==> src/rtl/cla8_serial_adder_pkg.sv <==
// Shared types for the byte-serial CLA8 adder: byte width, FSM states, index sizing.
package cla8_seq_pkg;

  localparam int BYTE_W = 8;

  typedef enum logic [1:0] {
    IDLE = 2'd0,
    BUSY = 2'd1,
    DONE = 2'd2
  } state_t;

  // A single-byte operand would still need a 1-bit index register.
  function automatic int idx_w(input int nbytes);
    return (nbytes < 2) ? 1 : $clog2(nbytes);
  endfunction

endpackage

==> src/rtl/cla8_serial_adder_if.sv <==
// Operand/result handshakes plus the byte lane to and from the external CLA8.
interface cla8_serial_adder_if
  import cla8_seq_pkg::*;
#(
  parameter int NBYTES = 4
);

  logic                     in_valid;
  logic                     in_ready;
  logic [BYTE_W*NBYTES-1:0] in_a;
  logic [BYTE_W*NBYTES-1:0] in_b;
  logic [BYTE_W-1:0]        add_a;
  logic [BYTE_W-1:0]        add_b;
  logic [BYTE_W-1:0]        add_sum;
  logic                     add_cout;
  logic                     out_valid;
  logic                     out_ready;
  logic [BYTE_W*NBYTES-1:0] out_sum;
  logic                     out_cout;

  modport slave (
    input  in_valid, in_a, in_b, add_sum, add_cout, out_ready,
    output in_ready, add_a, add_b, out_valid, out_sum, out_cout
  );

  modport master (
    output in_valid, in_a, in_b, add_sum, add_cout, out_ready,
    input  in_ready, add_a, add_b, out_valid, out_sum, out_cout
  );

endinterface

==> src/rtl/cla8_serial_adder_carry_fix.sv <==
// Folds the previous byte's carry into a carry-in-less CLA8 result, one cycle, no state.
module cla8_carry_fix
  import cla8_seq_pkg::*;
(
  input  logic [BYTE_W-1:0] add_sum,
  input  logic              carry,
  input  logic              add_cout,
  output logic [BYTE_W-1:0] fixed,
  output logic              carry_next
);

  assign fixed = add_sum + {{(BYTE_W-1){1'b0}}, carry};
  // Incrementing 0xFF is the only way the injected carry can ripple out.
  assign carry_next = add_cout | (carry & (&add_sum));

endmodule

==> src/rtl/cla8_serial_adder.sv <==
// Byte-serial wide adder around an external CLA8: NBYTES+1 cycles accept-to-result.
// Single transaction in flight; result held in DONE until out_ready.
module cla8_serial_adder
  import cla8_seq_pkg::*;
#(
  parameter int NBYTES = 4
)(
  input  logic clk,
  input  logic rst,
  cla8_serial_adder_if.slave bus
);

  localparam int             IW   = idx_w(NBYTES);
  localparam logic [IW-1:0]  LAST = IW'(NBYTES - 1);

  state_t                               state;
  logic [NBYTES-1:0][BYTE_W-1:0]        op_a;
  logic [NBYTES-1:0][BYTE_W-1:0]        op_b;
  logic [NBYTES-1:0][BYTE_W-1:0]        res;
  logic [IW-1:0]                        idx;
  logic                                 carry;
  logic                                 out_valid_q;
  logic                                 out_cout_q;
  logic [BYTE_W-1:0]                    fixed;
  logic                                 carry_next;
  logic                                 busy;

  assign busy          = (state == BUSY) && !rst;
  assign bus.in_ready  = (state == IDLE) && !rst;
  assign bus.add_a     = busy ? op_a[idx] : '0;
  assign bus.add_b     = busy ? op_b[idx] : '0;
  assign bus.out_valid = out_valid_q;
  assign bus.out_sum   = res;
  assign bus.out_cout  = out_cout_q;

  cla8_carry_fix u_carry_fix (
    .add_sum    (bus.add_sum),
    .carry      (carry),
    .add_cout   (bus.add_cout),
    .fixed      (fixed),
    .carry_next (carry_next)
  );

  always_ff @(posedge clk) begin
    if (rst) begin
      state       <= IDLE;
      op_a        <= '0;
      op_b        <= '0;
      res         <= '0;
      idx         <= '0;
      carry       <= 1'b0;
      out_valid_q <= 1'b0;
      out_cout_q  <= 1'b0;
    end else begin
      case (state)
        IDLE: begin
          if (bus.in_valid) begin
            op_a  <= bus.in_a;
            op_b  <= bus.in_b;
            idx   <= '0;
            carry <= 1'b0;
            state <= BUSY;
          end
        end
        BUSY: begin
          res[idx] <= fixed;
          carry    <= carry_next;
          idx      <= idx + 1'b1;
          if (idx == LAST) begin
            out_cout_q  <= carry_next;
            out_valid_q <= 1'b1;
            state       <= DONE;
          end
        end
        DONE: begin
          if (bus.out_ready) begin
            out_valid_q <= 1'b0;
            state       <= IDLE;
          end
        end
        default: state <= IDLE;
      endcase
    end
  end

endmodule

==> src/flat_wrapper.sv <==
// flat-port wrapper written by rule: the top's interface ports become plain ports
module cla8_serial_adder_flat import cla8_seq_pkg::*;
#(
  parameter int NBYTES = 4
)
  (clk, rst, bus_in_valid, bus_in_a, bus_in_b, bus_add_sum, bus_add_cout, bus_out_ready, bus_in_ready, bus_add_a, bus_add_b, bus_out_valid, bus_out_sum, bus_out_cout);
  cla8_serial_adder_if #(.NBYTES(NBYTES)) bus_i ();
  input  logic clk;
  input  logic rst;
  input wire logic [$bits(bus_i.in_valid)-1:0] bus_in_valid;
  input wire logic [$bits(bus_i.in_a)-1:0] bus_in_a;
  input wire logic [$bits(bus_i.in_b)-1:0] bus_in_b;
  input wire logic [$bits(bus_i.add_sum)-1:0] bus_add_sum;
  input wire logic [$bits(bus_i.add_cout)-1:0] bus_add_cout;
  input wire logic [$bits(bus_i.out_ready)-1:0] bus_out_ready;
  output wire logic [$bits(bus_i.in_ready)-1:0] bus_in_ready;
  output wire logic [$bits(bus_i.add_a)-1:0] bus_add_a;
  output wire logic [$bits(bus_i.add_b)-1:0] bus_add_b;
  output wire logic [$bits(bus_i.out_valid)-1:0] bus_out_valid;
  output wire logic [$bits(bus_i.out_sum)-1:0] bus_out_sum;
  output wire logic [$bits(bus_i.out_cout)-1:0] bus_out_cout;
  assign bus_i.in_valid = bus_in_valid;
  assign bus_i.in_a = bus_in_a;
  assign bus_i.in_b = bus_in_b;
  assign bus_i.add_sum = bus_add_sum;
  assign bus_i.add_cout = bus_add_cout;
  assign bus_i.out_ready = bus_out_ready;
  assign bus_in_ready = bus_i.in_ready;
  assign bus_add_a = bus_i.add_a;
  assign bus_add_b = bus_i.add_b;
  assign bus_out_valid = bus_i.out_valid;
  assign bus_out_sum = bus_i.out_sum;
  assign bus_out_cout = bus_i.out_cout;
  cla8_serial_adder #(.NBYTES(NBYTES)) u_core (.clk(clk), .rst(rst), .bus(bus_i));
endmodule
==> config.mk <==
export PLATFORM = asap7
export DESIGN_NAME = cla8_serial_adder_flat
export DESIGN_NICKNAME = d
export VERILOG_FILES = /design/src/rtl/cla8_serial_adder_pkg.sv /design/src/rtl/cla8_serial_adder_if.sv /design/src/rtl/cla8_serial_adder_carry_fix.sv /design/src/rtl/cla8_serial_adder.sv /design/src/flat_wrapper.sv
export SDC_FILE = /design/constraint.sdc
export NUM_CORES = 1
export LEC_CHECK = 0
export BUFFER_PORTS_ARGS = -buffer_cell BUFx4_ASAP7_75t_R
export CORE_ASPECT_RATIO = 0.6
export CORE_UTILIZATION = 50
export CORNER = BC
export DETAILED_ROUTE_END_ITERATION = 7
export PLACE_DENSITY = 0.76
export SYNTH_ARGS = -nofsm -noshare
export SYNTH_HDL_FRONTEND = slang
export SYNTH_SLANG_ARGS = --single-unit
==> constraint.sdc <==
# times in ps, capacitances in fF
create_clock -name clk -period 210 [get_ports clk]
set_input_delay 42 -clock clk [delete_from_list [all_inputs] [get_ports clk]]
set_output_delay 42 -clock clk [all_outputs]
set_load 5 [all_outputs]
==> reports/qor.yml, run 1 <==
outcome:
  status: "complete, but fails checks"
  violations: "negative setup slack"
synthesis:
  avgSynthCellArea_sq_um: 0.1311
  yosysWarnings: 1
  synthCells: 546
  syn-num-nets: 623
  ys_seq_elements: 103
  synth_seq_area_share_pct: 41.96
  syn_area_sq_um: 71.57
  synth_area_leaders: "DFFHQNx1, OA211x2, NAND2x1, INVx1, OA21x2"
  yosysTopAreaCell: "DFFHQNx1"
  yosysUniqueCellTypes: 27
  yosysTopAreaCellShare_pct: 41.96
critical_path:
  reg2reg_from: "u_core.idx[0]"
  required_ps: 168
  critPathMaxFanout: 28
  worstSetupPathType: "flop to output pin"
  end_kind: "output pin"
  cpPeakStageDelay_ps: 48
  crit_end: "bus_add_b[3]"
  startpoint: "u_core.idx[0]"
  path_cells: "BUFx10 -> NAND2x1 -> OA211x2 -> OA21x2 -> BUFx4"
  cp_slowest_cell: "DFFHQNx2"
  critPathLaunchType: "flop"
  rr_endpoint: "u_core.bus.out_sum[12]"
  crit_family: "flip-flops"
  reg2reg_setup_slack_ps: 14
  arrival_ps: 200
  path_depth: 5
  cp_num_buf_inv: 2
  worstRegToRegCells: 6
power:
  powerDensity_nw_per_um2: 19660
  p_leak_nw: 60.40
  p_int_w: 0.001275
  p_comb_share_pct: 20.7
  seqPwrFrac_pct: 48.3
  p_sw_w: 0.0004498
  p_clk_share_pct: 31.0
  netSwitchingFraction_pct: 26.08
  vdd.ir_drop.worst_uv: 5952
floorplan:
  core_area_sq_um: 141.3
  fp-row-count: 34
  die_area_sq_um: 196.6
  die_x_um: 17.45
  start_util_pct: 50.66
  dieHeight_um: 11.27
  io_pins: 128
route:
  drc: 0
  wl_per_cell_um: 2.000
  dr_wl_m4_um: 155
  routed-wl-m3_um: 616
  vias: 5206
  drtIter0Drc: 112
  dr.pass1.iters: 4
  routed_via_density: 7.045
  m2Wirelength_um: 628
  wirelength_mm: 1.478
  ant_nets: 0
sta:
  fmax_mhz: 4129
  fin_crit_ps: 242.2
  tightest_slew_ps: 133.2
  fin_skew_ps: 2.903
  slew_violations: 0
  setup_viol: 16
  whs_ps: 15.12
  slew_headroom_pct: 58.38
  post-route-period-util_pct: 115.3
  fin_ws_ps: -32.19
  hold_viol_final: 0
  rsz0062_at_grt: "true"
global_routing:
  grt_pass1_wl_mm: 2.253
  grt_pass1_vias: 4827
  gr-total-overflow: 0
  grt_use_total_pct: 8.913
  grt_max_degree: 93
cts:
  clk_latency_ps: 48
  clock-sinks: 103
  cts-buffers-inserted: 9
  clock_path_buffers: 2
  root_buffer: "BUFx4"
  cts_max_level: 3
  cts_tree: "built"
  cts.clk_slew.worst_paths_ps: 24
place:
  place_area_sq_um: 83.88
  pre_cts_slack_ps: 13.90
  place_hpwl_mm: 1.076
  place.gp.congestion: 0.5336
  io_buffers: 127
cells_and_area:
  area.growth.synth_to_final_pct: 22.57
  diodes: 0
  drive_gt1_share_pct: 49.48
  final_nets: 743
  fin_area_sq_um: 87.73
  final_util_pct: 62.09
hold_path:
  hp-class: "input pin to flop"
flow_run:
  cap_viol_max_count: 0
[power by group through the flow]
stage	Sequential [W]	Clock [W]	Combinational (W)
after floorplan	0.000857	0	0.000263
after global placement	0.000860	0	0.000342
after detailed placement	0.000860	0	0.000344
after CTS	0.000833	0.000537	0.000348
after global routing	0.000836	0.000556	0.000373
final	0.000833	0.000534	0.000358
[state kept, by name (all words and copies together) (netlist names)]
signal / cells
u_core.carry: 1
u_core.op_a: 32
u_core.bus.out_valid: 1
u_core.idx: 2
u_core.state: 2
u_core.bus.out_sum: 32
u_core.op_b: 32
u_core.bus.out_cout: 1
[logic make-up (layout without fill, tap and decap cells)]
| logic type | after synthesis | after routing | synth area share [%] |
|---|---|---|---|
| xor gates and xnor gates | 8 | 8 | 1.793 |
| DFF | 103 | 103 | 41.96 |
| buffers and inverters | 122 | 247 | 12.00 |
| and+or+nand+nor | 152 | 152 | 18.84 |
| AOI/OAI and AO/OA | 161 | 161 | 25.40 |
[Yosys cell counts]
library cell    n
XOR2x2          4
OR3x2           2
AO21x1         12
OR4x2           1
OR2x2           6
OR3x1           2
BUFx4f          1
INVx1          75
AND3x1          8
DFFHQNx1      103
BUFx2          22
BUFx3           8
INVx2           1
NAND2x1       122
AND5x1          1
BUFx12f         6
AND4x1          5
AOI21x1        10
BUFx6f          8
OR4x1           2
OA211x2       121
INVx4           1
XNOR2x2         4
NOR2x1          1
AND2x2          2
OA21x2         17
AO32x1          1
[metal layers]
layer,share of wire (%),track usage [%]
M2,42,22.47
M3,42,15.44
M4,10,2.779
M5,5.2,3.229
M6,0,0
M7,0,0
[how the worst min path moves through the flow]
stage	from	end	depth (start not counted)
finish	bus_in_a[16]	u_core.op_a[16]	2
global route	bus_out_ready	u_core.state[1]	3
CTS	bus_out_ready	u_core.state[1]	3
detailed placement	u_core.bus.out_sum[19]	u_core.bus.out_sum[19]	2
global placement	u_core.bus.out_sum[11]	u_core.bus.out_sum[11]	2
floorplan	u_core.bus.out_sum[2]	u_core.bus.out_sum[2]	2
[cell usage in the layout, fill, tap and decap left out]
master,n
AND4x1,5
BUFx12f,3
NAND2x1,120
BUFx3,15
OA211x2,121
OR3x1,2
OR4x1,2
BUFx24,2
BUFx6f,17
OR2x2,6
INVx1,75
AND3x1,8
OR3x4,1
DFFHQNx1,102
OR3x2,1
BUFx4,127
AO32x1,1
XOR2x2,4
NAND2x2,2
AOI21x1,10
NOR2x1,1
BUFx10,1
INVx5,1
AO21x1,12
AND5x1,1
OA21x2,17
OR4x2,1
INVx2,1
XNOR2x2,4
INVx3,1
AND2x2,2
BUFx2,2
DFFHQNx2,1
INVx4,1
BUFx12,1
[what timing repair did]
item / in CTS / in global routing
setup buffers: 0 / 1
hold buffers: 0 / 0
pin swaps: 0 / 1
setup endpoints to repair: 16 / 16
cloned: 0 / 3
gates resized for setup: 14 / 17
[per-stage QoR]
| stage | power (W) | setup TNS, ps | std cells |
|---|---|---|---|
| 2_1_floorplan | 0.001120 | 0 | 546 |
| 3_3_place_gp | 0.001202 | 0 | 719 |
| 3_5_place_dp | 0.001205 | 0 | 719 |
| 4_1_cts | 0.001717 | -495.6 | 735 |
| 5_1_grt | 0.001765 | -568.3 | 739 |
| 6_report | 0.001725 | -484.1 | 739 |
[final cells by class]
class | instances | area, sq um
sequential | 103 | 30.05
timing repair buffer | 154 | 16.83
fill | 756 | 53.55
multi-input combinational | 321 | 33.10
clock buffer | 14 | 2.172
inverter | 77 | 3.426
clock inverter | 2 | 0.1750
tap | 68 | 1.983
Power figures use the tool's default switching activity.
==> run 2, diff against run 1 <==
--- a/config.mk
+++ b/config.mk
@@ -5,12 +5,12 @@
 export SDC_FILE = /design/constraint.sdc
 export NUM_CORES = 1
 export LEC_CHECK = 0
-export BUFFER_PORTS_ARGS = -buffer_cell BUFx4_ASAP7_75t_R
 export CORE_ASPECT_RATIO = 0.6
 export CORE_UTILIZATION = 50
 export CORNER = BC
 export DETAILED_ROUTE_END_ITERATION = 7
-export PLACE_DENSITY = 0.76
+export DONT_BUFFER_PORTS = 1
+export PLACE_DENSITY = 0.67
 export SYNTH_ARGS = -nofsm -noshare
 export SYNTH_HDL_FRONTEND = slang
 export SYNTH_SLANG_ARGS = --single-unit
==> run 2 against run 1 <==
Net effect: the flow still finishes with violations (negative setup slack); non-clock buffer count fell by 62; count of clock-buffer cells in the layout down 1; cell area shrank 10%; worst hold slack got worse by 11 ps; combinational power down 13%; clock power shrank 19%; global-route usage rose by 0.32 points; first-iteration DRC count decreased by 11%; critical endpoint is now bus_add_a[2]; largest power group unchanged.
==> reports/qor.yml, run 2 (synthesis results as in run 1) <==
outcome:
  status: "complete, but fails checks"
  violations: "negative setup slack"
floorplan:
  dieHeight_um: 11.27
  die_x_um: 17.45
  fp-row-count: 34
  io_pins: 128
  core_area_sq_um: 141.3
  die_area_sq_um: 196.6
  start_util_pct: 50.66
sta:
  rsz0062_at_grt: "true"
  fin_tns_setup_ps: -339.8
  setup_viol: 16
  post-route-period-util_pct: 111.3
  fmax_mhz: 4280
  hold_viol_final: 0
  slew_violations: 0
  tightest_slew_ps: 81.22
  fin_crit_ps: 233.6
  fin_ws_ps: -23.65
  slew_headroom_pct: 74.62
  fin_skew_ps: 2.603
power:
  vdd.ir_drop.worst_uv: 6000
  p_total_w: 0.001575
  p_clk_share_pct: 27.4
  p_int_w: 0.001127
  p_sw_w: 0.0004475
  netSwitchingFraction_pct: 28.42
  seqPwrFrac_pct: 53.0
  powerDensity_nw_per_um2: 19960
  p_leak_nw: 51.35
  p_comb_share_pct: 19.7
route:
  drtIter0Drc: 100
  drc: 0
  dr.pass1.iters: 4
  vias: 5044
  ant_nets: 0
  wl_per_cell_um: 2.213
  wirelength_mm: 1.498
  routed_via_density: 7.451
cells_and_area:
  final_cell_mix: "OA211x2, NAND2x1, DFFHQNx1, INVx1, BUFx2"
  diodes: 0
  final_util_pct: 55.84
  area.growth.synth_to_final_pct: 10.23
  final_common_cell: "OA211x2"
  drive_gt1_share_pct: 46.14
  final_nets: 681
cts:
  root_buffer: "BUFx4"
  clk_latency_ps: 48
  cts_tree: "built"
  clock-sinks: 103
  clock_path_buffers: 2
  cts-buffers-inserted: 9
  cts_max_level: 3
  cts.clk_slew.worst_paths_ps: 22
critical_path:
  worstSetupPathType: "flop to output pin"
  arrival_ps: 192
  reg2reg_setup_slack_ps: 8
  critPathLaunchType: "flop"
  end_kind: "output pin"
  critPathMaxFanout: 7
  required_ps: 168
place:
  place.gp.congestion: 0.5175
  place_hpwl_mm: 1.028
  io_buffers: 0
  pre_cts_slack_ps: 16.73
hold_path:
  hp-class: "input pin to flop"
global_routing:
  grt_pass1_wl_mm: 2.314
  grt_pass1_vias: 4696
  grt_max_degree: 94
  gr-total-overflow: 0
  grt_use_total_pct: 9.237
flow_run:
  cap_viol_max_count: 0
-- run 2: per-stage QoR --
| stage | hold slack, ps | instance area (sq um) | instances |
|---|---|---|---|
| after CTS | 2.168 | 78.11 | 675 |
| after global placement | 38.20 | 70.60 | 587 |
| after detailed placement | 38.18 | 70.60 | 587 |
| final | 4.065 | 78.89 | 677 |
| after floorplan | 43.85 | 71.57 | 546 |
| after global routing | 0.8936 | 78.89 | 677 |
-- run 2: final timing paths --
path,cells past startpoint,to,from
setup / recovery,5,bus_add_a[2],u_core.idx[0]
hold / removal,2,u_core.carry,bus_add_cout
setup reg to reg,7,u_core.bus.out_sum[16],u_core.idx[0]
hold reg to reg,2,u_core.bus.out_sum[18],u_core.bus.out_sum[18]
-- run 2: final cells by class --
cell class	instances	area [sq um]
timing repair buffer	92	8.165
clock inverter	3	0.2916
sequential	103	30.06
clock buffer	13	1.458
tap	68	1.983
inverter	77	3.455
fill	732	62.39
multi-input combinational	321	33.48
-- run 2: worst max-delay path: stages, from the launching register on --
cell and delay [ps]:
DFFHQNx2 46, BUFx6f 17, BUFx4f 20, NAND2x2 6, OA211x2 26, OA21x2 24
-- run 2: per-layer routing --
layer / global-route usage (%) / wire length [um] / part of all wire (%) / vias up
M2: 23.37 / 644 / 43 / 2677
M1: - / - / - / 1950
M6: 0 / 0 / 0 / 0
M3: 16.00 / 622 / 42 / 340
M7: 0 / 0 / 0 / -
M4: 3.459 / 155 / 10 / 77
M5: 2.626 / 76 / 5.1 / 0
-- run 2: repair_timing --
item,4_1_cts,5_1_grt
endpoints found under the hold margin,75,0
pin swaps,1,14
endpoints found under the setup margin,16,16
gates cloned,2,2
hold buffers,66,0
gates resized for setup,10,14
setup buffers,4,0
-- run 2: power groups by stage --
stage	Combinational [W]	Sequential, W	Clock, W
2_1_floorplan	0.000263	0.000857	0
3_3_place_gp	0.000259	0.000862	0
3_5_place_dp	0.000261	0.000862	0
4_1_cts	0.000303	0.000832	0.000436
5_1_grt	0.000324	0.000837	0.000457
6_report	0.000310	0.000834	0.000431
